--- src/rtl/music_note_sequencer.sv ---
// Note-ROM sequencer: fetches 12-bit note words, plays each for a number of
// beats at a selectable tempo, and drives a DDS note code and gate.
module music_note_sequencer #(
  parameter int BEAT_N_FAST = 3125000,
  parameter int BEAT_N_SLOW = 12500000
) (
  input  logic        sys_clk,
  input  logic        sys_rst,
  input  logic        start,
  input  logic        stop,
  input  logic        pause,
  input  logic        loop_en,
  input  logic [2:0]  sel,
  output logic [5:0]  rom_addr,
  input  logic [11:0] rom_data,
  output logic [7:0]  note_code,
  output logic        note_gate,
  output logic        beat_tick,
  output logic        busy,
  output logic        done
);

  // Beat counter must reach the longer of the two beat periods minus one.
  localparam int N_MAX = (BEAT_N_FAST > BEAT_N_SLOW) ? BEAT_N_FAST : BEAT_N_SLOW;
  localparam int CNT_W = $clog2(2 * (N_MAX + 1));
  localparam logic [CNT_W-1:0] LAST_FAST = CNT_W'(2 * (BEAT_N_FAST + 1) - 1);
  localparam logic [CNT_W-1:0] LAST_SLOW = CNT_W'(2 * (BEAT_N_SLOW + 1) - 1);

  typedef enum logic [2:0] {
    S_IDLE,
    S_FETCH,
    S_DECODE,
    S_PLAY,
    S_PAUSED,
    S_DONE
  } state_t;

  state_t           r_state;
  state_t           w_state_next;
  logic [5:0]       r_addr;
  logic [5:0]       w_addr_next;
  logic [7:0]       r_code;
  logic [7:0]       w_code_next;
  logic [CNT_W-1:0] r_beat_cnt;
  logic [CNT_W-1:0] w_beat_cnt_next;
  logic [3:0]       r_beats_left;
  logic [3:0]       w_beats_left_next;
  logic             r_fast;
  logic             w_fast_next;

  logic [CNT_W-1:0] w_last;
  logic             w_tick;
  logic             w_sel_fast;

  // Tempo in force for the current beat; sel is only sampled at beat starts.
  assign w_last     = r_fast ? LAST_FAST : LAST_SLOW;
  assign w_tick     = (r_state == S_PLAY) && (r_beat_cnt == w_last);
  assign w_sel_fast = (sel == 3'b100);

  // State register and datapath registers; reset selects slow tempo.
  always_ff @(posedge sys_clk or posedge sys_rst) begin
    if (sys_rst) begin
      r_state      <= S_IDLE;
      r_addr       <= 6'd0;
      r_code       <= 8'd0;
      r_beat_cnt   <= '0;
      r_beats_left <= 4'd0;
      r_fast       <= 1'b0;
    end else begin
      r_state      <= w_state_next;
      r_addr       <= w_addr_next;
      r_code       <= w_code_next;
      r_beat_cnt   <= w_beat_cnt_next;
      r_beats_left <= w_beats_left_next;
      r_fast       <= w_fast_next;
    end
  end

  // Next-state and datapath update; stop outranks start, start outranks pause.
  always_comb begin
    w_state_next      = r_state;
    w_addr_next       = r_addr;
    w_code_next       = r_code;
    w_beat_cnt_next   = r_beat_cnt;
    w_beats_left_next = r_beats_left;
    w_fast_next       = r_fast;

    if (stop && (r_state != S_IDLE)) begin
      w_state_next      = S_IDLE;
      w_addr_next       = 6'd0;
      w_code_next       = 8'd0;
      w_beat_cnt_next   = '0;
      w_beats_left_next = 4'd0;
    end else begin
      case (r_state)
        S_IDLE: begin
          // start together with stop is treated as stop: stay idle.
          if (start && !stop) begin
            w_state_next = S_FETCH;
            w_addr_next  = 6'd0;
            w_code_next  = 8'd0;
          end
        end

        S_FETCH: begin
          // ROM word for r_addr becomes valid during DECODE.
          w_state_next = S_DECODE;
        end

        S_DECODE: begin
          if (rom_data[11]) begin
            if (loop_en) begin
              w_addr_next  = 6'd0;
              w_state_next = S_FETCH;
            end else begin
              w_state_next = S_DONE;
            end
          end else begin
            w_code_next       = rom_data[7:0];
            w_beats_left_next = {1'b0, rom_data[10:8]} + 4'd1;
            w_beat_cnt_next   = '0;
            w_fast_next       = w_sel_fast;
            w_state_next      = S_PLAY;
          end
        end

        S_PLAY: begin
          // The cycle on which pause is seen still counts as a played cycle,
          // so total gate time is unaffected by pausing.
          if (w_tick) begin
            w_beat_cnt_next   = '0;
            w_beats_left_next = r_beats_left - 4'd1;
            w_fast_next       = w_sel_fast;
            if (r_beats_left == 4'd1) begin
              w_addr_next  = r_addr + 6'd1;
              w_state_next = S_FETCH;
            end else if (pause) begin
              w_state_next = S_PAUSED;
            end
          end else begin
            w_beat_cnt_next = r_beat_cnt + CNT_W'(1);
            if (pause) begin
              w_state_next = S_PAUSED;
            end
          end
        end

        S_PAUSED: begin
          if (!pause) begin
            w_state_next = S_PLAY;
          end
        end

        S_DONE: begin
          w_state_next = S_IDLE;
        end

        default: begin
          w_state_next = S_IDLE;
        end
      endcase
    end
  end

  assign rom_addr  = r_addr;
  assign note_code = r_code;
  assign note_gate = (r_state == S_PLAY) && (r_code != 8'd0);
  assign beat_tick = w_tick;
  assign busy      = (r_state != S_IDLE);
  assign done      = (r_state == S_DONE);

endmodule

--- config.mk ---
export PLATFORM = ihp-sg13g2
export DESIGN_NAME = music_note_sequencer
export DESIGN_NICKNAME = d
export VERILOG_FILES = /design/src/rtl/music_note_sequencer.sv
export SDC_FILE = /design/constraint.sdc
export NUM_CORES = 1
export LEC_CHECK = 0
export BUFFER_PORTS_ARGS = -buffer_cell sg13g2_buf_4
export CAP_MARGIN = 20
export CORE_MARGIN = 20
export CORE_UTILIZATION = 23
export DETAILED_ROUTE_END_ITERATION = 8
export HOLD_SLACK_MARGIN = 0.08
export PLACE_DENSITY = 0.42
export SYNTH_ARGS = -nofsm -noshare
export SYNTH_HDL_FRONTEND = slang
export SYNTH_SLANG_ARGS = --single-unit
export TNS_END_PERCENT = 1
--- constraint.sdc ---
create_clock -name sys_clk -period 3.6 [get_ports sys_clk]
set_clock_uncertainty 0.1 [all_clocks]
set_input_delay 0.36 -clock sys_clk [delete_from_list [all_inputs] [get_ports sys_clk]]
set_output_delay 0.36 -clock sys_clk [all_outputs]
set_load 0.03 [all_outputs]
==> results of run 1 <==
-- area by class of cell --
type	count	share of cell area [%]
clock buffer	9	3.706
clock inverter	1	0.09503
timing repair buffer	54	11.66
sequential	47	40.20
multi-input combinational	245	41.88
inverter	26	2.471
-- critical path: cells and delay by family, from the launching register on --
family	cells	cell delay, ns
and+or+nand+nor	3	0.54
AOI/OAI and AO/OA	1	0.52
buffers and inverters	2	0.26
DFF	1	0.24
-- power by group --
group | total [W] | switching (W) | internal, W
clock | 0.000318 | 0.000133 | 0.000185
sequential | 0.000814 | 0.0000348 | 0.000779
combinational | 0.000321 | 0.000208 | 0.000112
total | 0.00145 | 0.000376 | 0.00108
-- kinds of logic after synthesis --
kind of cell           Yosys count
AO/OA/AOI/OAI                   60
multiplexers                     2
buffers and inverters           40
AND/OR/NAND/NOR                163
flip-flops                      47
XOR/XNOR                        20
-- cells in the mapped netlist (all sizes together) --
cell type and number:
a21o 2, a21oi 13, a221oi 2, a22oi 9, and2 11, and3 5, and4 3, buf 14
dfrbpq 47, inv 26, mux2 2, nand2 30, nand2b 5, nand3 28, nand3b 4, nand4 11
nor2 34, nor2b 6, nor3 10, nor4 7, o21ai 34, or2 4, or4 5, xnor2 9
xor2 11
-- stage by stage --
| step | util [%] | power [W] | std cells | cell area (µm²) | setup WS (ns) |
|---|---|---|---|---|---|
| 6_report | 27.15 | 0.001453 | 382 | 5728 | 1.408 |
| 5_1_grt | 27.15 | 0.001530 | 382 | 5728 | 1.215 |
| 4_1_cts | 27.15 | 0.001473 | 382 | 5728 | 1.373 |
| 3_5_place_dp | 26.12 | 0.001147 | 372 | 5510 | 1.594 |
| 3_3_place_gp | 26.12 | 0.001148 | 372 | 5510 | 1.641 |
| 2_1_floorplan | - | 0.001038 | 332 | 5000 | 2.105 |
-- how the worst min path moves through the flow --
| stage | startpoint | to | slack, ns | depth (start not counted) |
|---|---|---|---|---|
| 2_1_floorplan | r_beats_left[2]$_DFFE_PP0P_ | r_beats_left[2]$_DFFE_PP0P_ | 0.18 | 2 |
| 3_3_place_gp | r_beats_left[2]$_DFFE_PP0P_ | r_beats_left[2]$_DFFE_PP0P_ | 0.21 | 2 |
| 3_5_place_dp | r_beats_left[2]$_DFFE_PP0P_ | r_beats_left[2]$_DFFE_PP0P_ | 0.19 | 2 |
| 4_1_cts | r_beats_left[2]$_DFFE_PP0P_ | r_beats_left[2]$_DFFE_PP0P_ | 0.20 | 2 |
| 5_1_grt | r_beats_left[2]$_DFFE_PP0P_ | r_beats_left[2]$_DFFE_PP0P_ | 0.23 | 2 |
| 6_report | r_beats_left[2]$_DFFE_PP0P_ | r_beats_left[2]$_DFFE_PP0P_ | 0.20 | 2 |
-- routing by layer --
metal	wire, µm	GRT usage (%)	share of wire, %
Metal4	252	0	2.4
Metal2	5654	10.59	53
Metal3	4715	6.634	44
Metal5	0	0	0
-- flip-flops by register name, summed over array words and instances (netlist names) --
name / cells
note_code: 8
r_beat_cnt: 25
r_beats_left: 4
r_fast: 1
r_state: 3
rom_addr: 6
==> impl_metrics.json, run 1 <==
{
  "status": "finished clean",
  "synthTopCellsByArea": "dfrbpq_1 (46%), o21ai_1 (6.2%), nand3_1 (5.1%)",
  "synth_compound_gate_area_share_pct": 11.57,
  "synth.area.mux_share_pct": 0.7257,
  "arrival_ns": 1.73,
  "hold_path.class": "register to register",
  "cts_setup_buffers": 0,
  "reg2reg_from": "r_beat_cnt[9]$_DFFE_PP0P_",
  "drive_gt1_share_pct": 13.35,
  "reg2reg_to": "r_fast$_DFFE_PP0P_",
  "cts_buffers": 9,
  "cts-root-buf": "buf_8",
  "setup_viol": 0,
  "fillers": 1466,
  "synth_comb_area_leader": "simple AND/OR/NAND/NOR gates",
  "clock-sinks": 47,
  "drt_iter0_markers": 73,
  "postCtsHoldBufs": 0,
  "synthXorXnorAreaFrac_pct": 5.806,
  "wl_um": 10620,
  "die_area_mm2": 0.03514,
  "grt_pass1_vias": 2579,
  "place.gp.congestion": 0.5085,
  "dr_total_vias": 2431,
  "tns_ns": 0,
  "multi_input_area_mm2": 0.002399,
  "cellPowerDensity_mw_per_mm2": 253.7,
  "fmax_mhz": 456.2,
  "synth-warning-count": 1,
  "tapCellCount": 0,
  "antenna_cells": 0,
  "maxSlewViolCount": 0,
  "syn-num-nets": 353,
  "syn_inst": 332,
  "rsz0062_at_grt": "no",
  "worstMarginPinSlew_ns": 0.5800,
  "track_usage_pct": 4.194,
  "crit_slowest_cell": "a221oi_1",
  "wl_per_cell_um": 27.80,
  "cts_tree": "done",
  "regToRegSetupSlack_ns": 1.61,
  "dp_hpwl_um": 8157,
  "hold_violations": 0,
  "critical_path.cell_chain": "and2_1, nand4_1, a221oi_1, nand2_1, inv_1, buf_4",
  "slowest_delay_ns": 0.52,
  "synth_seq_cells": 47,
  "syn-mean-instance-area_um2": 15.06,
  "worst_hold_slack_ns": 0.2037,
  "drv_fanout": 0,
  "grt_remaining_overflow": 0,
  "drc_errors": 0,
  "crit_end": "beat_tick",
  "core_area_mm2": 0.02110,
  "drtPass1Iterations": 4,
  "finalNetCount": 404,
  "min_period_ns": 2.192,
  "core.rowCount": 38,
  "r2r_cells": 7,
  "cellLeakagePower_nw": 978.9,
  "clk_pin_slew_ns": 0.03,
  "syn_area_mm2": 0.005000,
  "io_pins": 39,
  "critPathLaunchType": "register",
  "endpoint_kind": "output pin",
  "grt_pass1_wl_um": 17050,
  "cts_buffer_depth": 2,
  "die_x_um": 187.5,
  "final_common_cell": "dfrbpq_1",
  "final_cell_mix": "dfrbpq_1 (47), buf_4 (38), o21ai_1 (34)",
  "ir_worst_vdd_mv": 2.106,
  "yosys.area_share.simple_pct": 29.86,
  "cp_max_fo": 8,
  "register_area_mm2": 0.002302,
  "cts_resized": 0,
  "yosysTopAreaCell": "dfrbpq_1",
  "yosysUniqueCellTypes": 31,
  "max_slew_margin_pct": 76.87,
  "required_ns": 3.14,
  "vias_per_cell": 6.364,
  "antenna_found_initial": 0,
  "clock_latency_ns": 0.17,
  "path_class": "register to output pin",
  "synth_seq_area_share_pct": 46.05,
  "synth_top_area_share_pct": 46.05,
  "htree_num_levels": 3,
  "syn2layout_area_growth_pct": 14.55,
  "startpoint": "r_beat_cnt[9]$_DFFE_PP0P_",
  "io_buffers": 38,
  "maxCapViolations": 0,
  "initial_core_util_pct": 23.70,
  "grt_max_degree": 9,
  "ant_nets": 0,
  "fp.dieH_um": 187.5,
  "fin_crit_sh_pct": 60.89
}
Note: power is estimated with default switching activity, not from simulation.
==> run 2: changes to the inputs <==
clock period = 2.06 ns   (was 3.6 ns; I/O delays follow)
==> run 2 against run 1 <==
  * Count of clock-buffer cells in the layout unchanged
  * Cell count increased by 1.0%
  * Sequential cell count unchanged
  * Non-clock buffer count increased by 4
  * Die area unchanged
  * Clock power increased by 76%
  * Register-to-register slack got worse by 1.3 ns
  * Utilization increased by 0.14 points
  * Final area increased by 0.51%
  * Sequential share of layout area decreased by 0.20 points
  * Critical path type unchanged
  * Critical endpoint unchanged
  * Largest power group unchanged
==> impl_metrics.json, run 2 (synthesized netlist as in run 1, its figures left out) <==
{
  "status": "finished clean",
  "critical_path.cell_chain": "nor2b_1, nand4_1, a221oi_1, nand2_1, inv_1, buf_4",
  "syn2layout_area_growth_pct": 15.13,
  "io_buffers": 38,
  "core.rowCount": 38,
  "maxCapViolations": 0,
  "dp_hpwl_um": 8245,
  "slowest_delay_ns": 0.35,
  "critical_path_buf_inv_count": 2,
  "arrival_ns": 1.45,
  "drtPass1Iterations": 4,
  "regMostFlops": "r_beat_cnt",
  "die_area_mm2": 0.03514,
  "cts_resized": 0,
  "cts_buffers": 9,
  "wl_per_cell_um": 27.53,
  "fillers": 1466,
  "antenna_cells": 0,
  "drv_fanout": 0,
  "cts_tree": "done",
  "io_pins": 39,
  "dr_wl_metal4_um": 206,
  "path_class": "register to output pin",
  "final_common_cell": "dfrbpq_1",
  "rsz0062_at_grt": "no",
  "crit_slowest_cell": "a221oi_1",
  "place.gp.congestion": 0.5115,
  "grt_pass1_vias": 2535,
  "tns_ns": 0,
  "required_ns": 1.75,
  "ant_nets": 0,
  "largest_reg_flops": 25,
  "cellLeakagePower_nw": 977.3,
  "fp.dieH_um": 187.5,
  "grt_remaining_overflow": 0,
  "max_slew_margin_pct": 84.94,
  "fmax_mhz": 568.5,
  "worstMarginPinSlew_ns": 0.3776,
  "cellPowerDensity_mw_per_mm2": 442.7,
  "antenna_found_initial": 0,
  "register_area_mm2": 0.002302,
  "die_x_um": 187.5,
  "grt_max_degree": 9,
  "fin_crit_sh_pct": 85.39,
  "endpoint_kind": "output pin",
  "setup_viol": 0,
  "track_usage_pct": 4.156,
  "top_layer": "Metal4",
  "cts-root-buf": "buf_8",
  "min_period_ns": 1.759,
  "clock-sinks": 47,
  "pre_cts_slack_ns": 0.3639,
  "cts_setup_buffers": 0,
  "worst_hold_slack_ns": 0.09457,
  "postCtsHoldBufs": 0,
  "hold_violations": 0,
  "dr_total_vias": 2474,
  "cts_buffer_depth": 2,
  "hold_path.class": "input pin to register",
  "tapCellCount": 0,
  "core_area_mm2": 0.02110,
  "fin_ws_ns": 0.3011,
  "cp_max_fo": 6,
  "clk_pin_slew_ns": 0.03,
  "drc_errors": 0,
  "critPathLaunchType": "register",
  "maxSlewViolCount": 0,
  "htree_num_levels": 3,
  "wl_um": 10630,
  "wl_metal3_um": 4748,
  "finalNetCount": 408,
  "drt_iter0_markers": 122,
  "clock_latency_ns": 0.17,
  "final_cell_mix": "dfrbpq_1 (47), buf_4 (38), o21ai_1 (34)",
  "vias_per_cell": 6.409,
  "detail_route.wirelength.metal2_um": 5673,
  "crit_family": "simple AND/OR/NAND/NOR gates",
  "initial_core_util_pct": 23.70,
  "multi_input_area_mm2": 0.002399,
  "ir_worst_vdd_mv": 2.306,
  "grt_pass1_wl_um": 16890,
  "drive_gt1_share_pct": 13.21
}
## run 2: cell types whose count changed in the layout (fill, tap and decap cells not counted)
cell	previous run	this run
buf_1	16	20
## run 2: power breakdown
part	internal [W]	switching, W
Clock	0.000323	0.000236
Combinational	0.000197	0.000369
Sequential	0.00136	0.0000612
Total	0.00188	0.000666
## run 2: area by class of cell
| type | instances | share of cell area (%) |
|---|---|---|
| multi-input cells | 245 | 41.66 |
| flip-flops and latches | 47 | 39.99 |
| repair buffers | 58 | 12.10 |
| clock buffers | 9 | 3.687 |
| inverters | 26 | 2.458 |
| clock inverters | 1 | 0.09455 |
## run 2: per-stage QoR
stage | util [%] | power [W] | instances | area (µm²)
after floorplan | - | 0.001813 | 332 | 5000
after global placement | 26.26 | 0.002012 | 376 | 5539
after detailed placement | 26.26 | 0.002008 | 376 | 5539
after CTS | 27.29 | 0.002579 | 386 | 5757
after global routing | 27.29 | 0.002682 | 386 | 5757
final | 27.29 | 0.002548 | 386 | 5757
## run 2: path summary, 6_finish.rpt
check                                            start                           to  slack, ns  depth (start not counted)
max reg2reg                  r_beat_cnt[0]$_DFFE_PP0P_   r_beat_cnt[22]$_DFFE_PP0P_       0.36                          6
min in group asynchronous                      sys_rst   r_beat_cnt[20]$_DFFE_PP0P_       0.20                          2
max                         r_beat_cnt[21]$_DFFE_PP0P_                    beat_tick       0.30                          6
min                                        rom_data[2]     note_code[2]$_DFFE_PP0P_       0.09                          3
max in group asynchronous                      sys_rst      rom_addr[0]$_DFFE_PP0P_       1.08                          4
min reg2reg                r_beats_left[2]$_DFFE_PP0P_  r_beats_left[2]$_DFFE_PP0P_       0.21                          2
## run 2: layer usage
| metal | global-route usage [%] | vias to the layer above |
|---|---|---|
| Metal3 | 6.789 | 40 |
| Metal1 | - | 1294 |
| Metal2 | 10.21 | 1140 |
| Metal5 | 0 | - |
| Metal4 | 0 | 0 |
## run 2: tightest hold or removal path: stages
cell and delay [ns]:
buf_4 0.06, nand3_1 0.03, o21ai_1 0.04
==> run 3: changes to the inputs <==
CORE_MARGIN = unset   (was 20)
CORE_UTILIZATION = 45   (was 23)
PLACE_DENSITY = 0.7   (was 0.42)
==> run 3 against run 2 <==
  * Die area fell by 44%
  * Routed wire length is 14% lower
  * First-iteration DRC count is 1.6% higher
  * Critical endpoint unchanged
  * Global-route usage up 2.6 points
  * Highest routed layer unchanged
  * Non-clock buffer count grew 8
==> impl_metrics.json, run 3 (synthesized netlist as in run 1, its figures left out) <==
{
  "grt_pass1_wl_um": 15470,
  "critPathLaunchType": "register",
  "crit_family": "simple AND/OR/NAND/NOR gates",
  "fillers": 626,
  "wl_um": 9193,
  "track_usage_pct": 6.724,
  "syn2layout_area_growth_pct": 16.33,
  "cts_buffer_depth": 2,
  "place.gp.congestion": 0.5306,
  "dp_hpwl_um": 7108,
  "initial_core_util_pct": 46.61,
  "final_cell_mix": "buf_4 (47), dfrbpq_1 (47), o21ai_1 (34)",
  "core_area_mm2": 0.01073,
  "htree_num_levels": 3,
  "cts_resized": 0,
  "die_x_um": 140.4,
  "use_metal2_pct": 16.47,
  "cts_buffers": 9,
  "clk_pin_slew_ns": 0.04,
  "tns_ns": 0,
  "hold_start": "start",
  "antenna_found_initial": 0,
  "largest_reg_flops": 25,
  "io_pins": 39,
  "cts_tree": "done",
  "setup_viol": 0,
  "max_slew_margin_pct": 85.59,
  "grt_pass1_vias": 2575,
  "cellPowerDensity_mw_per_mm2": 400.9,
  "drive_gt1_share_pct": 13.20,
  "drc_errors": 0,
  "path_class": "register to output pin",
  "finalInstanceArea_mm2": 0.005817,
  "regMostFlops": "r_beat_cnt",
  "min_period_ns": 1.705,
  "cellLeakagePower_nw": 332.1,
  "slowest_delay_ns": 0.25,
  "arrival_ns": 1.40,
  "cts-root-buf": "buf_4",
  "fp.dieH_um": 140.4,
  "hold_violations": 0,
  "maxSlewViolCount": 0,
  "hold_path.class": "input pin to register",
  "r2r_cells": 7,
  "drtPass1Iterations": 4,
  "grt_remaining_overflow": 0,
  "reg2reg_to": "r_state[0]$_DFFE_PP0P_",
  "antenna_cells": 0,
  "maxCapViolations": 0,
  "endpoint_kind": "output pin",
  "hold_end": "r_state[2]$_DFFE_PP0P_",
  "io_buffers": 38,
  "post_dp_cell_area_mm2": 0.005534,
  "rsz0062_at_grt": "no",
  "worstMarginPinSlew_ns": 0.3613,
  "crit_slowest_cell": "dfrbpq_1",
  "reg2reg_from": "r_beat_cnt[21]$_DFFE_PP0P_",
  "fmax_mhz": 586.5,
  "clock-sinks": 47,
  "metal3_usage_pct": 11.05,
  "finalNetCount": 416,
  "grt_max_degree": 9,
  "grtUsagemetal4_pct": 0,
  "die_area_mm2": 0.01972,
  "regToRegSetupSlack_ns": 0.35,
  "drt_iter0_markers": 124,
  "critical_path_buf_inv_count": 2,
  "fin_crit_sh_pct": 82.77,
  "hold_depth": 3,
  "drv_fanout": 0,
  "core.rowCount": 27,
  "cp_max_fo": 6,
  "busiest_layer": "Metal2",
  "wl_per_cell_um": 23.33,
  "dr_total_vias": 2457,
  "ir_worst_vdd_mv": 5.108,
  "required_ns": 1.75,
  "status": "finished clean",
  "vias_per_cell": 6.236,
  "cts_setup_buffers": 0,
  "clock_latency_ns": 0.23,
  "ant_nets": 0,
  "tapCellCount": 0,
  "critical_path.cell_chain": "nor2b_1, nand4_1, a221oi_1, nand2_1, inv_1, buf_4",
  "postCtsHoldBufs": 9
}
-- run 3: changes by cell type in the layout (fill, tap and decap cells not counted), sizes merged --
cell | before | now
buf | 67 | 66
dlygate4sd3 | 0 | 9
-- run 3: metrics by stage --
step / worst slack [ns] / power, W / utilization, % / instances / hold slack (ns)
finish: 0.3549 / 0.002332 / 54.22 / 394 / 0.1060
CTS: 0.3242 / 0.002341 / 54.22 / 394 / 0.09168
floorplan: 0.5896 / 0.001813 / - / 332 / 0.1771
global placement: 0.4461 / 0.001973 / 51.58 / 375 / 0.1973
detailed placement: 0.3883 / 0.001981 / 51.58 / 375 / 0.1956
global route: 0.1949 / 0.002457 / 54.22 / 394 / 0.09037
-- run 3: worst max path at each step --
stage / from / cells past startpoint / endpoint
finish: r_beat_cnt[21]$_DFFE_PP0P_ / 6 / beat_tick
global route: r_beat_cnt[21]$_DFFE_PP0P_ / 6 / beat_tick
CTS: r_beat_cnt[21]$_DFFE_PP0P_ / 6 / beat_tick
detailed placement: r_beat_cnt[0]$_DFFE_PP0P_ / 6 / r_beat_cnt[24]$_DFFE_PP0P_
global placement: r_beat_cnt[0]$_DFFE_PP0P_ / 6 / r_beat_cnt[24]$_DFFE_PP0P_
floorplan: r_state[1]$_DFFE_PP0P_ / 9 / r_fast$_DFFE_PP0P_
-- run 3: layout make-up --
cell class | instances | area (µm²) | share of cell area [%]
multi-input cells | 245 | 2399 | 41.24
flip-flops and latches | 47 | 2302 | 39.58
repair buffers | 66 | 838.3 | 14.41
inverters | 26 | 141.5 | 2.433
clock buffers | 9 | 130.6 | 2.246
clock inverters | 1 | 5.443 | 0.09357
-- run 3: per-layer routing --
metal   wire length (µm)  up-vias
Metal1                 -     1312
Metal2              4713     1104
Metal3              4333       41
Metal4               147        0
Metal5                 0        -
-- run 3: power by group --
group / internal [W] / total (W) / switching, W
logic: 0.000206 / 0.000563 / 0.000357
clock network: 0.000162 / 0.000354 / 0.000192
registers: 0.00136 / 0.00142 / 0.0000594
-- run 3: worst register-to-register path, stage by stage, from the launching register on --
cell and delay, ns:
dfrbpq_1 0.25, nor2b_1 0.13, nand4_1 0.12, a221oi_1 0.24, buf_1 0.20, nand3_1 0.26, or2_1 0.19, a22oi_1 0.08
